[src/rtl/generation_scheduler.sv]
// Generation step/clear sequencer for life_game: tick divider, run/pause, single-step, clear handshakes.
// Optional OVERRUN_COUNTER_EN: counts ticks lost while a step is already pending.
module generation_scheduler #(
  parameter int unsigned TICK_DIVIDER = 12_500_000,
  parameter int unsigned COUNT_WIDTH  = 16
) (
  input  logic                   clock,
  input  logic                   reset_n,
  input  logic                   run,
  input  logic [1:0]             speed,
  input  logic                   step,
  input  logic                   clear,
  input  logic                   edit_hold,
  output logic                   step_req,
  input  logic                   step_done,
  output logic                   clear_req,
  input  logic                   clear_done,
  output logic                   busy,
  output logic [COUNT_WIDTH-1:0] generation_count,
  output logic [7:0]             overrun_count
);

  localparam int unsigned PER_W = $clog2(TICK_DIVIDER * 8);

  typedef enum logic [1:0] {
    IDLE        = 2'd0,
    ISSUE_STEP  = 2'd1,
    ISSUE_CLEAR = 2'd2
  } state_t;

  state_t           state;
  logic [PER_W-1:0] tick_cnt;
  logic [1:0]       speed_l;
  logic             step_q;
  logic             clear_q;
  logic             pending;
  logic             clear_latched;

  logic [1:0]       speed_sel;
  logic [PER_W-1:0] term_cnt;
  logic             tick;
  logic             step_edge;
  logic             clear_edge;
  logic             issue_step;
  logic             enter_clear;
  logic             clear_finish;

  // A period starts whenever the counter sits at zero, so speed is taken fresh there.
  assign speed_sel    = (tick_cnt == '0) ? speed : speed_l;
  assign term_cnt     = PER_W'((TICK_DIVIDER << speed_sel) - 32'd1);
  assign tick         = run & (tick_cnt == term_cnt);
  assign step_edge    = step & ~step_q;
  assign clear_edge   = clear & ~clear_q;
  assign enter_clear  = (state == IDLE) & clear_latched & ~edit_hold;
  assign issue_step   = (state == IDLE) & ~clear_latched & pending & ~edit_hold;
  assign clear_finish = (state == ISSUE_CLEAR) & clear_done;

  // Step period counter and input edge history
  always_ff @(posedge clock or negedge reset_n) begin
    if (!reset_n) begin
      tick_cnt <= '0;
      speed_l  <= 2'd0;
      step_q   <= 1'b0;
      clear_q  <= 1'b0;
    end else begin
      step_q  <= step;
      clear_q <= clear;
      if (tick_cnt == '0) speed_l <= speed;
      if (!run || tick) tick_cnt <= '0;
      else              tick_cnt <= tick_cnt + PER_W'(1);
    end
  end

  // Request latches; a tick landing while a step is already pending is lost
  always_ff @(posedge clock or negedge reset_n) begin
    if (!reset_n) begin
      pending       <= 1'b0;
      clear_latched <= 1'b0;
    end else begin
      if (clear_edge || clear_finish || issue_step) pending <= 1'b0;
      else if (tick || (step_edge && !run))         pending <= 1'b1;
      clear_latched <= clear_edge | (clear_latched & ~enter_clear);
    end
  end

  // Handshake FSM; clear wins over a pending step when both are ready
  always_ff @(posedge clock or negedge reset_n) begin
    if (!reset_n) begin
      state            <= IDLE;
      step_req         <= 1'b0;
      clear_req        <= 1'b0;
      busy             <= 1'b0;
      generation_count <= '0;
    end else begin
      case (state)
        IDLE: begin
          if (enter_clear) begin
            state     <= ISSUE_CLEAR;
            clear_req <= 1'b1;
            busy      <= 1'b1;
          end else if (issue_step) begin
            state    <= ISSUE_STEP;
            step_req <= 1'b1;
            busy     <= 1'b1;
          end
        end
        ISSUE_STEP: begin
          if (step_done) begin
            state            <= IDLE;
            step_req         <= 1'b0;
            busy             <= 1'b0;
            generation_count <= generation_count + COUNT_WIDTH'(1);
          end
        end
        ISSUE_CLEAR: begin
          if (clear_done) begin
            state            <= IDLE;
            clear_req        <= 1'b0;
            busy             <= 1'b0;
            generation_count <= '0;
          end
        end
        default: begin
          state     <= IDLE;
          step_req  <= 1'b0;
          clear_req <= 1'b0;
          busy      <= 1'b0;
        end
      endcase
    end
  end

`ifdef OVERRUN_COUNTER_EN
  // Saturating count of lost ticks
  always_ff @(posedge clock or negedge reset_n) begin
    if (!reset_n) begin
      overrun_count <= 8'd0;
    end else if (clear_finish) begin
      overrun_count <= 8'd0;
    end else if (tick && pending && (overrun_count != 8'hFF)) begin
      overrun_count <= overrun_count + 8'd1;
    end
  end
`else
  assign overrun_count = 8'd0;
`endif

endmodule

[config.mk]
export PLATFORM = ihp-sg13g2
export DESIGN_NAME = generation_scheduler
export DESIGN_NICKNAME = d
export VERILOG_FILES = /design/src/rtl/generation_scheduler.sv
export SDC_FILE = /design/constraint.sdc
export NUM_CORES = 1
export LEC_CHECK = 0
export BUFFER_PORTS_ARGS = -buffer_cell sg13g2_buf_4
export CORE_MARGIN = 30
export CORE_UTILIZATION = 31
export DETAILED_ROUTE_END_ITERATION = 6
export GPL_TIMING_DRIVEN = 0
export PLACE_DENSITY_LB_ADDON = 0.1
export SLEW_MARGIN = 10
export SYNTH_ARGS = -nofsm -noshare
export SYNTH_HDL_FRONTEND = slang
export SYNTH_SLANG_ARGS = --single-unit
[constraint.sdc]
create_clock -name clock -period 2.2 [get_ports clock]
set_input_delay 0.11 -clock clock [delete_from_list [all_inputs] [get_ports clock]]
set_output_delay 0.11 -clock clock [all_outputs]
set_load 0.005 [all_outputs]
Yosys cells after proc, flatten, opt, wreduce, memory -nomap -nowiden
Cells that the tools add are included.

storage, ports and cells
  bits in registers = 54
  input bits = 10
  output and inout port bits = 27
  word-level logic and storage cells = 77

cells by class
  add/sub/neg operators = 3
  eq/ne operators = 9
  shift-type cells = 1
  mux-type cells = 21
  bitwise gates (word level) = 18
  reductions and logical operators = 14

operators by type and width
  operator               count
  $mux 16                2
  $pmux 16 s2            1
  $add 27x1->27 const B  1
  $eq 27x27->1           1
  $logic_not 27->1       1
  $mux 27                1
  $shl 24x2->27 const A  1
  $sub 27x1->27 const B  1
  $add 16x1->16 const B  1
  $and 1x1->1            10
  $mux 2                 5
  $ne 2x2->1 const B     5
  $pmux 1 s3             3
  $reduce_and 3->1       3
  $mux 1                 8
  $not 1->1              7
  $pmux 2 s3             1
  $logic_or 1x1->1       4
  $reduce_and 4->1       1
  $reduce_bool 2->1      2
  $ne 3x3->1 const B     1
  $eq 2x1->1 const B     1
  $eq 2x2->1 const B     1
  $logic_not 2->1        1
  3 further kinds        3

Logic depth before layout (Yosys ltp)
Gate-level depths: netlist of the first run.

  depth after elaboration = 9
  mapped depth = 9
  mapped depth without buffers = 6

Worst setup path after synthesis of the first run
OpenSTA, ideal clock, no wires.

  path type = register -> register
  start = register state[1]
  end = register generation_count[15]
  setup time = 0.124 ns
  data arrival time = 1.205 ns
  data required time = 2.076 ns
  slack = 0.870 ns
  cell stages (with the launch flop) = 8
  buffers on the path = 1
  period minus slack after synthesis = 1.330 ns
  path through = dfrbpq_1 -> buf_8 -> nand3b_1 -> a21o_1 -> nor4_2 -> nand4_1 -> or3_1 -> a21oi_1

on the way
  cells in the longest elaborated chain, start to end = 3
  elaborated cells on any way between the ends = 7
  classes of those cells = 4 x eq/ne; 1 x mux; 2 x reduce/logical

RTL lines
  element                                                    RTL line  source
  start, declared                                            31        state_t state;
  start signal, assigned                                     89        state <= IDLE;
  start signal, assigned                                     98        state <= ISSUE_CLEAR;
  start signal, assigned                                     102       state <= ISSUE_STEP;
  $eq 2x2->1 or $eq 2x1->1 (tied branches)                   95        case (state)
  $ne 2x2->1 (no line) or $reduce_bool 2->1 (tied branches)  n/a
  $reduce_and 3->1 (no line)                                 n/a
  end signal, assigned                                       112       generation_count <= generation_count + COUNT_WIDTH'(1);
  end, declared                                              19        output logic [COUNT_WIDTH-1:0] generation_count,

Several ways; a longest one is shown, not always the timed one.
A chain may end at the register's enable or synchronous reset.

Worst setup path after layout of the first run
  start = register tick_cnt[16]
  end = register tick_cnt[15]

on the way
  cells in the longest elaborated chain, start to end = 8

RTL lines
  element                 RTL line  source
  start, declared         32        logic [PER_W-1:0] tick_cnt;
  start signal, assigned  70        else tick_cnt <= tick_cnt + PER_W'(1);
  $logic_not 27->1        49        assign speed_sel = (tick_cnt == '0) ? speed : speed_l;
  $mux 2                  n/a
  $shl 24x2->27           50        assign term_cnt = PER_W'((TICK_DIVIDER << speed_sel) - 32'd1);
  $sub 27x1->27           50
  $eq 27x27->1 (*)        51        assign tick = run & (tick_cnt == term_cnt);
  $and 1x1->1 (*)         51
  $logic_or 1x1->1 (*)    69        if (!run || tick) tick_cnt <= '0;
  $mux 27 (*)             69

Mark *: on every way between the ends. The rest lies on a longest branch, timed or not.

==> key figures, run 1 <==
Floorplan
  • Core outline area: 17,700 sq um
  • Die X-Extent: just under 200 um
  • Well Taps: 0
  • Initial core utilization: 0.315
  • Site row count: 35
  • # IOs: 37
  • Die area: between 30,000 and 40,000 sq um
  • Die Ht: between 150 and 200 um

CTS
  • Worst skew pair latency: around 0.24 ns
  • H-Tree Depth: 3
  • Post_cts resized: 0
  • Setup Fix Bufs, Post-CTS: 0
  • Clock buffer depth: 2
  • Clock-pin slew on the worst setup and hold paths: approximately 0.060 ns
  • CTS Sinks: 54
  • CTS root buf: buf_4
  • CTS tree: done
  • Number of buffers created by CTS: 9

Setup path
  • CP Data Arrival Time: slightly above 2 ns
  • Startpoint types: flop
  • Crit Path Max Fanout: 8
  • Setup CP Type: flop to flop
  • Crit path required time: between 2 and 2.5 ns
  • Endpoint type of the worst setup path: flop

GRT
  • Largest net degree at the start of global routing: 9
  • Vias in the first global route: 2,781
  • Global-route wire length before repair: ~18,000 um
  • Antenna violations before repair: 0
  • Total Routing Usage GR: 0.0424
  • Total grt overflow: 0

STA
  • Final setup fails: 0
  • Clock Skews: around 0.011 ns
  • Fmax achieved: between 0.5 and 0.6 GHz
  • Slew @ Worst Pin: around 0.39 ns
  • Fin crit share: 0.889
  • Max-fanout violation count: 0
  • Hold Vio Cnt, Final: 0
  • TNS Setup: 0 ns
  • RSZ-0062 raised after global routing: no
  • Minimum clock period: about 2.0 ns
  • Slew Limit Fails: 0
  • Slew HR: 0.845

Power and ir drop
  • Pwr dens: just over 300 nW/um^2
  • Peak supply drop: between 0.002 and 0.003 V
  • Leak: 730 nW
  • Pint: between 1.5 and 2 mW
  • Switch share: 0.176
  • Sw Pwr: between 0.3 and 0.4 mW
  • Clock power frac: 0.192
  • Sequential share of power: 0.714
  • Pwr Total: ~2.0 mW
  • Combinational power share: 0.094

Route
  • 1st-iter DRT viols: roughly 130
  • Routed length per instance: 26.7 um
  • Via density: about 6.1
  • Metal2 Routed Length: ~5700 um
  • DR WL Metal4: approximately 150 um
  • ANT nets after route: 0
  • First-pass detailed-route iteration total: 4
  • Top Metal Used: Metal4
  • Post-route DRC: 0
  • Metal3 WL post-DR: ~5300 um
  • Final WL: between 10,000 and 15,000 um
  • Vias: ~2.5k

Yosys
  • Post-Syn Area per Cell: between 15 and 20 sq um
  • Dominant cell type by area after synthesis: dfrbpq_1
  • Mapped cell area: ~5600 sq um
  • Synth cell count leaders: dfrbpq_1 (54), nand2_1 (43), a21oi_1 (34)
  • Top-count cell post-synth: dfrbpq_1
  • Cells after Synth: about 350
  • Largest cells by area after synthesis: dfrbpq_1 (48%), xnor2_1 (6.3%), nand2_1 (5.6%)
  • Number of synthesized register bits: 54
  • Main synth FF type: dfrbpq_1
  • Post-synth cell types: 32
  • Post-synth top area share: 0.475
  • Register area share after synthesis: 0.475
  • Number of synthesis warnings: 1

Finish
  • Layout fillers: 1,161
  • Final #Nets: about 430
  • Area growth from synthesis to layout: 14.2%
  • Final Util: 0.360
  • # diodes: 0
  • Share of layout cells above drive strength 1: 0.122

Placed design
  • GP Congestion: between 0.4 and 0.5
  • Port Buf Inserts: 28
  • Final HPWL DP: just under 9000 um

Min path
  • Worst hold path class: input pin to flop

Run status
  • Status: complete, no violations

Run
  • Max_cap viols: 0
timing repair:
| action | CTS | global route |
|---|---|---|
| hold buffers | 2 | 0 |
| endpoints found under the hold margin | 2 | 0 |
| setup endpoints to repair | 0 | 0 |
registers in the layout (all words and copies together) (netlist names):
name / cells
clear_req: 1
generation_count: 16
pending: 1
speed_l: 2
busy: 1
clear_latched: 1
tick_cnt: 27
step_q: 1
clear_q: 1
state: 2
step_req: 1
critical path: stages (launching register included):
cell and delay (ns):
dfrbpq_1 0.18, buf_4 0.07, buf_1 0.15, nor4_1 0.17, nand4_1 0.33, nor3_1 0.22, nand3b_1 0.13, and2_1 0.09
buf_1 0.10, buf_4 0.11, buf_1 0.18, a21oi_1 0.10
metrics by stage:
step	cell area [sq um]	hold slack [ns]	setup slack (ns)	std cells
6_report	6360	0.0447	0.243	418
5_1_grt	6360	0.0220	0.105	418
4_1_cts	6360	0.0225	0.265	418
3_5_place_dp	6190	0.208	0.287	405
3_3_place_gp	6030	0.206	0.550	383
2_1_floorplan	5620	0.142	0.870	355
cells in the final DEF, fill, tap and decap left out, types with 7 or more instances in the layout:
cell type  instances
nor3_1             7
nor4_1            13
xnor2_1           24
dfrbpq_1          54
nor2b_1            7
a21oi_1           34
nand2_1           43
and2_1            11
nor2_1            23
buf_1             37
nand4_1           19
tielo              8
buf_4             41
xor2_1            14
o21ai_1           16
inv_1             18
nand3_1           14
metal layers:
layer	vias up	GRT usage
Metal4	0	0
Metal2	1140	0.0985
Metal5	-	0
Metal1	1366	-
Metal3	24	0.0734
power groups by stage:
| stage | logic (mW) | clock network (mW) | registers (mW) |
|---|---|---|---|
| global placement | 0.176 | 0 | 1.43 |
| finish | 0.184 | 0.378 | 1.41 |
| global route | 0.207 | 0.430 | 1.41 |
| CTS | 0.188 | 0.398 | 1.41 |
| detailed placement | 0.185 | 0 | 1.43 |
| floorplan | 0.101 | 0 | 1.42 |
cell families (layout without fill, tap and decap cells):
logic type      Yosys count  count (layout)  share of synthesized area
compound gates           59              59                      0.100
other cells               1               8                    0.00130
mux                       2               2                    0.00652
flops                    54              54                      0.475
simple gates            152             152                      0.248
buf+inv                  42             105                     0.0701
xor+xnor                 38              38                     0.0991
final cells by class:
type	count	area [sq um]	area share
multi-input combinational	251	2530	0.397
tie	8	58.1	0.00913
clock inverter	2	10.9	0.00171
sequential	54	2650	0.416
inverter	16	87.1	0.0137
timing repair buffer	52	599	0.0942
buffer	26	303	0.0476
clock buffer	9	131	0.0205
path summary, 6_finish.rpt:
check                             start                  end  slack, ns  cells past startpoint
hold / removal                 speed[0]           speed_l[0]       0.04                      3
max in group asynchronous       reset_n               step_q       1.43                      4
hold reg to reg                    busy                 busy       0.30                      2
setup reg to reg           tick_cnt[16]         tick_cnt[15]       0.24                     11
min in group asynchronous       reset_n  generation_count[7]       0.35                      3
setup / recovery           tick_cnt[16]         tick_cnt[15]       0.24                     11
No activity file was read; power rests on OpenSTA's default activity.
==> run 2, diff against run 1 <==
- clock period: 2.2 -> 1.7 ns (I/O delays scaled with it)
==> run 2 against run 1 <==
  * Clock power grew 30%
  * Sequential power up 29%
  * Critical path depth increased by 2
  * Global-route usage about the same
  * Worst setup slack worse by 0.12 ns
  * Cell count up 1.4%
  * Clock-buffer cell count stayed put
  * Hold slack worse by 0.00059 ns
  * First-iteration DRC count shrank 4.8%
  * Sequential cell count unchanged
  * Routed wire length increased by 0.99%
  * Core utilization increased by 0.97 points
==> key figures, run 2 (same netlist as run 1, synthesis figures left out) <==
Run status
  • Status: complete, no violations

Min path
  • Worst hold path class: input pin to flop

Setup path
  • RR Startpoint: tick_cnt[16]
  • Register-to-register setup slack: 0.13 ns (-0.12 ns)
  • Worst Setup SP: tick_cnt[16]
  • Crit path required time: 1.82 ns (-0.49 ns)
  • CP Data Arrival Time: 1.69 ns (-0.38 ns)
  • CP Capture Point: tick_cnt[16]
  • Setup CP Type: flop to flop
  • Worst reg2reg path depth: 13 (+2)
  • Endpoint type of the worst setup path: flop
  • Crit Path Max Fanout: 8 (unchanged)
  • Startpoint types: flop
  • Reg-to-reg endpoint: tick_cnt[16]

CTS
  • Clock buffer depth: 2 (unchanged)
  • Number of buffers created by CTS: 9 (unchanged)
  • CTS root buf: buf_4
  • CTS Sinks: 54 (unchanged)
  • H-Tree Depth: 3 (unchanged)
  • CTS tree: done
  • Clock-pin slew on the worst setup and hold paths: 0.06 ns (about the same)
  • Worst skew pair latency: 0.24 ns (about the same)

STA
  • Minimum clock period: 1.57 ns (-0.382 ns)
  • Slew HR: 0.866 (+0.0208)
  • Clock Skews: 0.00947 ns (-0.00179 ns)
  • Final setup fails: 0 (unchanged)
  • Slew Limit Fails: 0 (unchanged)
  • Max-fanout violation count: 0 (unchanged)
  • RSZ-0062 raised after global routing: no
  • TNS Setup: 0 ns (unchanged)
  • Hold Vio Cnt, Final: 0 (unchanged)
  • Slew @ Worst Pin: 0.336 ns (-0.0521 ns)
  • Fmax achieved: 0.635 GHz (+24%)
  • Fin crit share: 0.926 (+0.0366)
  • Setup WS post-layout: 0.126 ns (-0.118 ns)

Power and ir drop
  • Pwr Total: 2.56 mW (+30%)
  • Pwr dens: 392 nW/um^2 (+27%)
  • Leak: 723 nW (-1.0%)
  • Peak supply drop: 0.00341 V (+24%)

GRT
  • Global-route wire length before repair: 18,100 um (+0.68%)
  • Total grt overflow: 0 (unchanged)
  • Antenna violations before repair: 0 (unchanged)
  • Largest net degree at the start of global routing: 9 (unchanged)
  • Total Routing Usage GR: 0.0426 (+0.000211)
  • Vias in the first global route: 2,805 (+0.86%)

Placed design
  • Placed cells: 405 (unchanged)
  • Final HPWL DP: 8670 um (unchanged)
  • Port Buf Inserts: 28 (unchanged)
  • GP Congestion: 0.498 (unchanged)
  • Pre-CTS setup slack: -0.213 ns (-0.500 ns)

Finish
  • Leading cell type in the layout, fill and taps excluded: dfrbpq_1
  • Regs by FF count: tick_cnt (27), generation_count (16)
  • Reg with most FFs: tick_cnt
  • Share of layout cells above drive strength 1: 0.165 (+0.0431)
  • Commonest non-fill, non-tap cells in the layout: dfrbpq_1 (50), buf_4 (47), nand2_1 (43)
  • Layout fillers: 1,154 (-0.60%)
  • Cell Count, Final, Fillers Out: 424 (+1.4%)
  • # diodes: 0 (unchanged)
  • Area growth from synthesis to layout: 17.3%
  • Max reg flops: 27 (unchanged)
  • Final #Nets: 434 (+1.4%)

Floorplan
  • Core outline area: 17,700 sq um (unchanged)
  • Initial core utilization: 0.315 (unchanged)
  • Die area: 37,600 sq um (unchanged)
  • Die X-Extent: 194 um (unchanged)
  • Site row count: 35 (unchanged)
  • Well Taps: 0 (unchanged)
  • # IOs: 37 (unchanged)
  • Die Ht: 194 um (unchanged)

Route
  • ANT nets after route: 0 (unchanged)
  • Routed length per instance: 26.6 um (-0.44%)
  • Vias: 2,582 (+2.1%)
  • First-pass detailed-route iteration total: 4 (unchanged)
  • Via density: 6.09 (+0.61%)
  • 1st-iter DRT viols: 120 (-4.8%)
  • Post-route DRC: 0 (unchanged)
  • Final WL: 11,300 um (+0.99%)

Run
  • Max_cap viols: 0 (unchanged)
==> run 2: cell count changes in the layout (fill, tap and decap cells not counted), sizes merged <==
cell and change:
dlygate4sd3 +1, buf +5
==> run 2: where the power goes <==
group | switching, mW | internal, mW
registers | 0.0374 | 1.78
logic | 0.123 | 0.123
clock network | 0.291 | 0.200
==> run 2: how the worst min path moves through the flow <==
stage | start | end | depth (start not counted)
4_1_cts | speed[1] | speed_l[1] | 2
2_1_floorplan | clear | clear_q | 0
6_report | speed[1] | speed_l[1] | 2
3_3_place_gp | step | step_q | 1
3_5_place_dp | step | step_q | 1
5_1_grt | speed[1] | speed_l[1] | 2
==> run 2: routing by layer <==
layer / global-route usage / up-vias / wire length [um]
Metal5: 0 / - / 0
Metal4: 0 / 0 / 299
Metal3: 0.0739 / 43 / 5370
Metal2: 0.0988 / 1162 / 5590
Metal1: - / 1377 / -
==> run 2: repair_timing <==
item,4_1_cts,5_1_grt
hold buffers,3,0
resized for setup,6,16
endpoints found under the setup margin,19,18
pin swaps,2,3
hold endpoints to repair,4,0
setup buffers,3,2
==> run 2: per-stage QoR <==
stage | instance area [sq um] | hold slack [ns] | util
final | 6530 | 0.0441 | 0.370
after global routing | 6530 | 0.0108 | 0.370
after CTS | 6420 | 0.0300 | 0.364
after detailed placement | 6190 | 0.183 | 0.350
after global placement | 6030 | 0.181 | 0.341
after floorplan | 5620 | 0.117 | -
==> run 2: final cells by class <==
class	count	area, sq um	share of cell area
plain buffers	26	305	0.0467
tie cells	8	58.1	0.00889
clock buffers	9	131	0.0200
flip-flops and latches	54	2650	0.406
inverters	16	87.1	0.0133
repair buffers	58	699	0.107
multi-input cells	251	2590	0.396
clock inverters	2	10.9	0.00167
==> run 2: worst max-delay path: stages, from the launching register on <==
cell and delay [ns]:
dfrbpq_1 0.18, buf_4 0.07, buf_4 0.09, nor4_2 0.12
nand4_1 0.12, buf_2 0.13, buf_1 0.08, or2_1 0.12
a21o_1 0.12, and3_1 0.08, buf_4 0.09, buf_8 0.08
buf_4 0.09, a21oi_1 0.07
==> run 3, diff against run 2 <==
- ABC_AREA: default -> 1
==> run 3 against run 2 <==
  * Cell count is 7.3% higher
  * Fmax is 4.7% lower
  * Clock power is 1% lower
  * Routed wire length is 6.2% lower
  * Non-clock buffer count is 1 higher
  * Final area is 0.17% lower
  * Critical path type unchanged
  * Highest routed layer unchanged
==> key figures, run 3 <==
Placed design
  • Placed cells: 411 (+1.5%)
  • Area after DPL: 5850 sq um (-5.5%)
  • Final HPWL DP: 8250 um (-4.8%)
  • GP Congestion: 0.493 (-0.98%)
  • Port Buf Inserts: 28 (unchanged)

Setup path
  • Worst path top cell family by delay: simple AND/OR/NAND/NOR gates
  • Register-to-register setup slack: 0.05 ns (-0.08 ns)
  • CP max stage cell: dfrbpq_1
  • Crit Path Max Fanout: 8 (unchanged)
  • Endpoint type of the worst setup path: flop
  • CP max stage delay: 0.22 ns (+0.04 ns)
  • Setup CP Type: flop to flop
  • Startpoint types: flop
  • Crit path required time: 1.82 ns (about the same)
  • CP Buf/Inv Count: 6 (-1)
  • CP Data Arrival Time: 1.77 ns (+0.08 ns)
  • Crit-path most repeated cell: nand2_2
  • Cell chain of the critical path: inv_2 > nand2b_1 > nor3_2 > nand2_2 > o21ai_1 > nand2_2 > buf_1 > inv_2 > nand3b_1 > nand3_1 > nor2_2 > nand2_2 > nand2_2 > buf_8 > buf_16 > buf_16 > nor3_2

Route
  • ANT nets after route: 0 (unchanged)
  • Post-route DRC: 0 (unchanged)
  • DR WL Metal4: 129 um (-57%)
  • Metal3 WL post-DR: 4870 um (-9.4%)
  • Metal2 Routed Length: 5570 um (-0.32%)
  • First-pass detailed-route iteration total: 4 (unchanged)
  • Routed length per instance: 23.2 um (-13%)
  • Vias: 2,532 (-1.9%)
  • 1st-iter DRT viols: 59 (-51%)
  • Final WL: 10,600 um (-6.2%)
  • Via density: 5.56 (-8.6%)

Finish
  • Regs by FF count: tick_cnt (27), generation_count (16)
  • # diodes: 0 (unchanged)
  • Final instance area: 6520 sq um (-0.17%)
  • Final Util: 0.390 (+0.0201)
  • Share of layout cells above drive strength 1: 0.288 (+0.123)
  • Final #Nets: 465 (+7.1%)
  • Area growth from synthesis to layout: 23.1%
  • Leading cell type in the layout, fill and taps excluded: nor2_1
  • Commonest non-fill, non-tap cells in the layout: nor2_1 (54), buf_1 (49), inv_1 (45)
  • Cell Count, Final, Fillers Out: 455 (+7.3%)
  • Reg with most FFs: tick_cnt
  • Max reg flops: 27 (unchanged)

STA
  • Slew @ Worst Pin: 0.245 ns (-0.0911 ns)
  • Hold Vio Cnt, Final: 0 (unchanged)
  • Fmax achieved: 0.605 GHz (-4.7%)
  • Final setup fails: 0 (unchanged)
  • Minimum clock period: 1.65 ns (+0.0781 ns)
  • Clock Skews: 0.00560 ns (-0.00387 ns)
  • Slew Limit Fails: 0 (unchanged)
  • Slew HR: 0.902 (+0.0363)
  • RSZ-0062 raised after global routing: yes
  • Fin crit share: 0.972 (+0.0460)
  • Max-fanout violation count: 0 (unchanged)

Yosys
  • Post-Syn Area per Cell: 14.6 sq um (-8.8%)
  • Mapped cell area: 5290 sq um (-4.9%)
  • Post-synth cell types: 25 (-22%)
  • Dominant cell type by area after synthesis: dfrbpq_1
  • Register area share after synthesis: 0.500 (+0.0246)
  • Compound-Gate Fraction of Synth Area: 0.0380 (-0.0623)
  • Simple-Gate Fraction of Synth Area: 0.368 (+0.120)
  • Post-synthesis mux area share: 0 (-0.00652)
  • Number of synthesis warnings: 1 (unchanged)
  • Top-count cell post-synth: nor2_1
  • Post-synth top area share: 0.500 (+0.0246)
  • Cells after Synth: 363 (+4.3%)
  • Main synth FF type: dfrbpq_1
  • Xor and xnor area share after synthesis: 0.0110 (-0.0881)
  • Largest cells by area after synthesis: dfrbpq_1 (50%), nor2_1 (8.6%), nor3_1 (6.0%)
  • Synth cell count leaders: nor2_1 (63), dfrbpq_1 (54), inv_1 (50)
  • Largest family of logic cells by synthesized area: simple AND/OR/NAND/NOR gates
  • Number of synthesized register bits: 54 (unchanged)

Floorplan
  • Well Taps: 0 (unchanged)
  • Die area: 36,400 sq um (-3.4%)
  • Initial core utilization: 0.317 (+0.00128)
  • Core outline area: 16,700 sq um (-5.3%)
  • # IOs: 37 (unchanged)
  • Site row count: 34 (-2.9%)
  • Die X-Extent: 191 um (-1.7%)
  • Die Ht: 191 um (-1.7%)

GRT
  • Vias in the first global route: 2,563 (-8.6%)
  • Largest net degree at the start of global routing: 9 (unchanged)
  • Total grt overflow: 0 (unchanged)
  • Total Routing Usage GR: 0.0399 (-0.00272)
  • Global-route wire length before repair: 16,300 um (-10%)
  • Antenna violations before repair: 0 (unchanged)

Run status
  • Status: complete, no violations

CTS
  • CTS root buf: buf_4
  • CTS Sinks: 54 (unchanged)
  • H-Tree Depth: 3 (unchanged)
  • Clock buffer depth: 2 (unchanged)
  • Worst skew pair latency: 0.24 ns (about the same)
  • Clock-pin slew on the worst setup and hold paths: 0.05 ns (about the same)
  • CTS tree: done
  • Number of buffers created by CTS: 9 (unchanged)

Power and ir drop
  • Pwr dens: 427 nW/um^2 (+8.9%)
  • Peak supply drop: 0.0101 V (+200%)
  • Leak: 662 nW (-8.4%)

Min path
  • Worst hold path class: input pin to flop

Run
  • Max_cap viols: 0 (unchanged)
[run 3: worst paths after layout]
path	startpoint	end	depth (start not counted)
worst max-delay path	tick_cnt[7]	tick_cnt[19]	17
worst min-delay path	step_done	generation_count[0]	3
worst max register to register	tick_cnt[7]	tick_cnt[19]	17
worst min register to register	tick_cnt[0]	tick_cnt[0]	1
max in group asynchronous	reset_n	generation_count[6]	4
min in group asynchronous	reset_n	tick_cnt[25]	2
[run 3: where the power goes]
part | switching [mW] | internal (mW)
Clock | 0.284 | 0.199
Combinational | 0.211 | 0.182
Sequential | 0.0455 | 1.86
[run 3: cells by family after synthesis]
group	after synthesis
AND/OR/NAND/NOR	215
buffers and inverters	68
flip-flops	54
AO/OA/AOI/OAI	21
XOR/XNOR	4
other	1
[run 3: cell type report]
cell class                 instances  area, sq um
sequential                        54         2670
clock buffer                       9          131
timing repair buffer              74          853
fill                            1105        10200
inverter                          57          336
tie                                8         58.1
clock inverter                     2         10.9
multi-input combinational        240         2310
buffer                            11          156
[run 3: per-stage QoR]
stage | power [mW] | worst slack, ns | hold WS [ns] | setup TNS, ns
global placement | 2.27 | -0.125 | 0.182 | -2.35
floorplan | 2.11 | 0.225 | 0.117 | 0
detailed placement | 2.29 | -0.452 | 0.183 | -8.20
finish | 2.78 | 0.0475 | 0.0401 | 0
global route | 2.92 | -0.106 | 0.0115 | -1.22
CTS | 2.79 | 0.000134 | 0.0197 | 0
[run 3: metal layers]
metal	vias to the layer above	global-route usage	part of all wire
Metal1	1384	-	-
Metal2	1120	0.0958	0.53
Metal3	28	0.0666	0.46
Metal4	0	0	0.012
Metal5	-	0	0
[run 3: timing repair]
| action | CTS | global route |
|---|---|---|
| resized for setup | 27 | 31 |
| hold buffers | 2 | 0 |
| pin swaps | 4 | 22 |
| setup buffers | 6 | 25 |
| hold endpoints to repair | 2 | 0 |
| setup endpoints to repair | 26 | 25 |
[run 3: worst min-delay path: cells and delay by family]
kind	cells	cell delay, ns
AO/OA/AOI/OAI	1	0.06
buffers and inverters	1	0.06
AND/OR/NAND/NOR	1	0.04
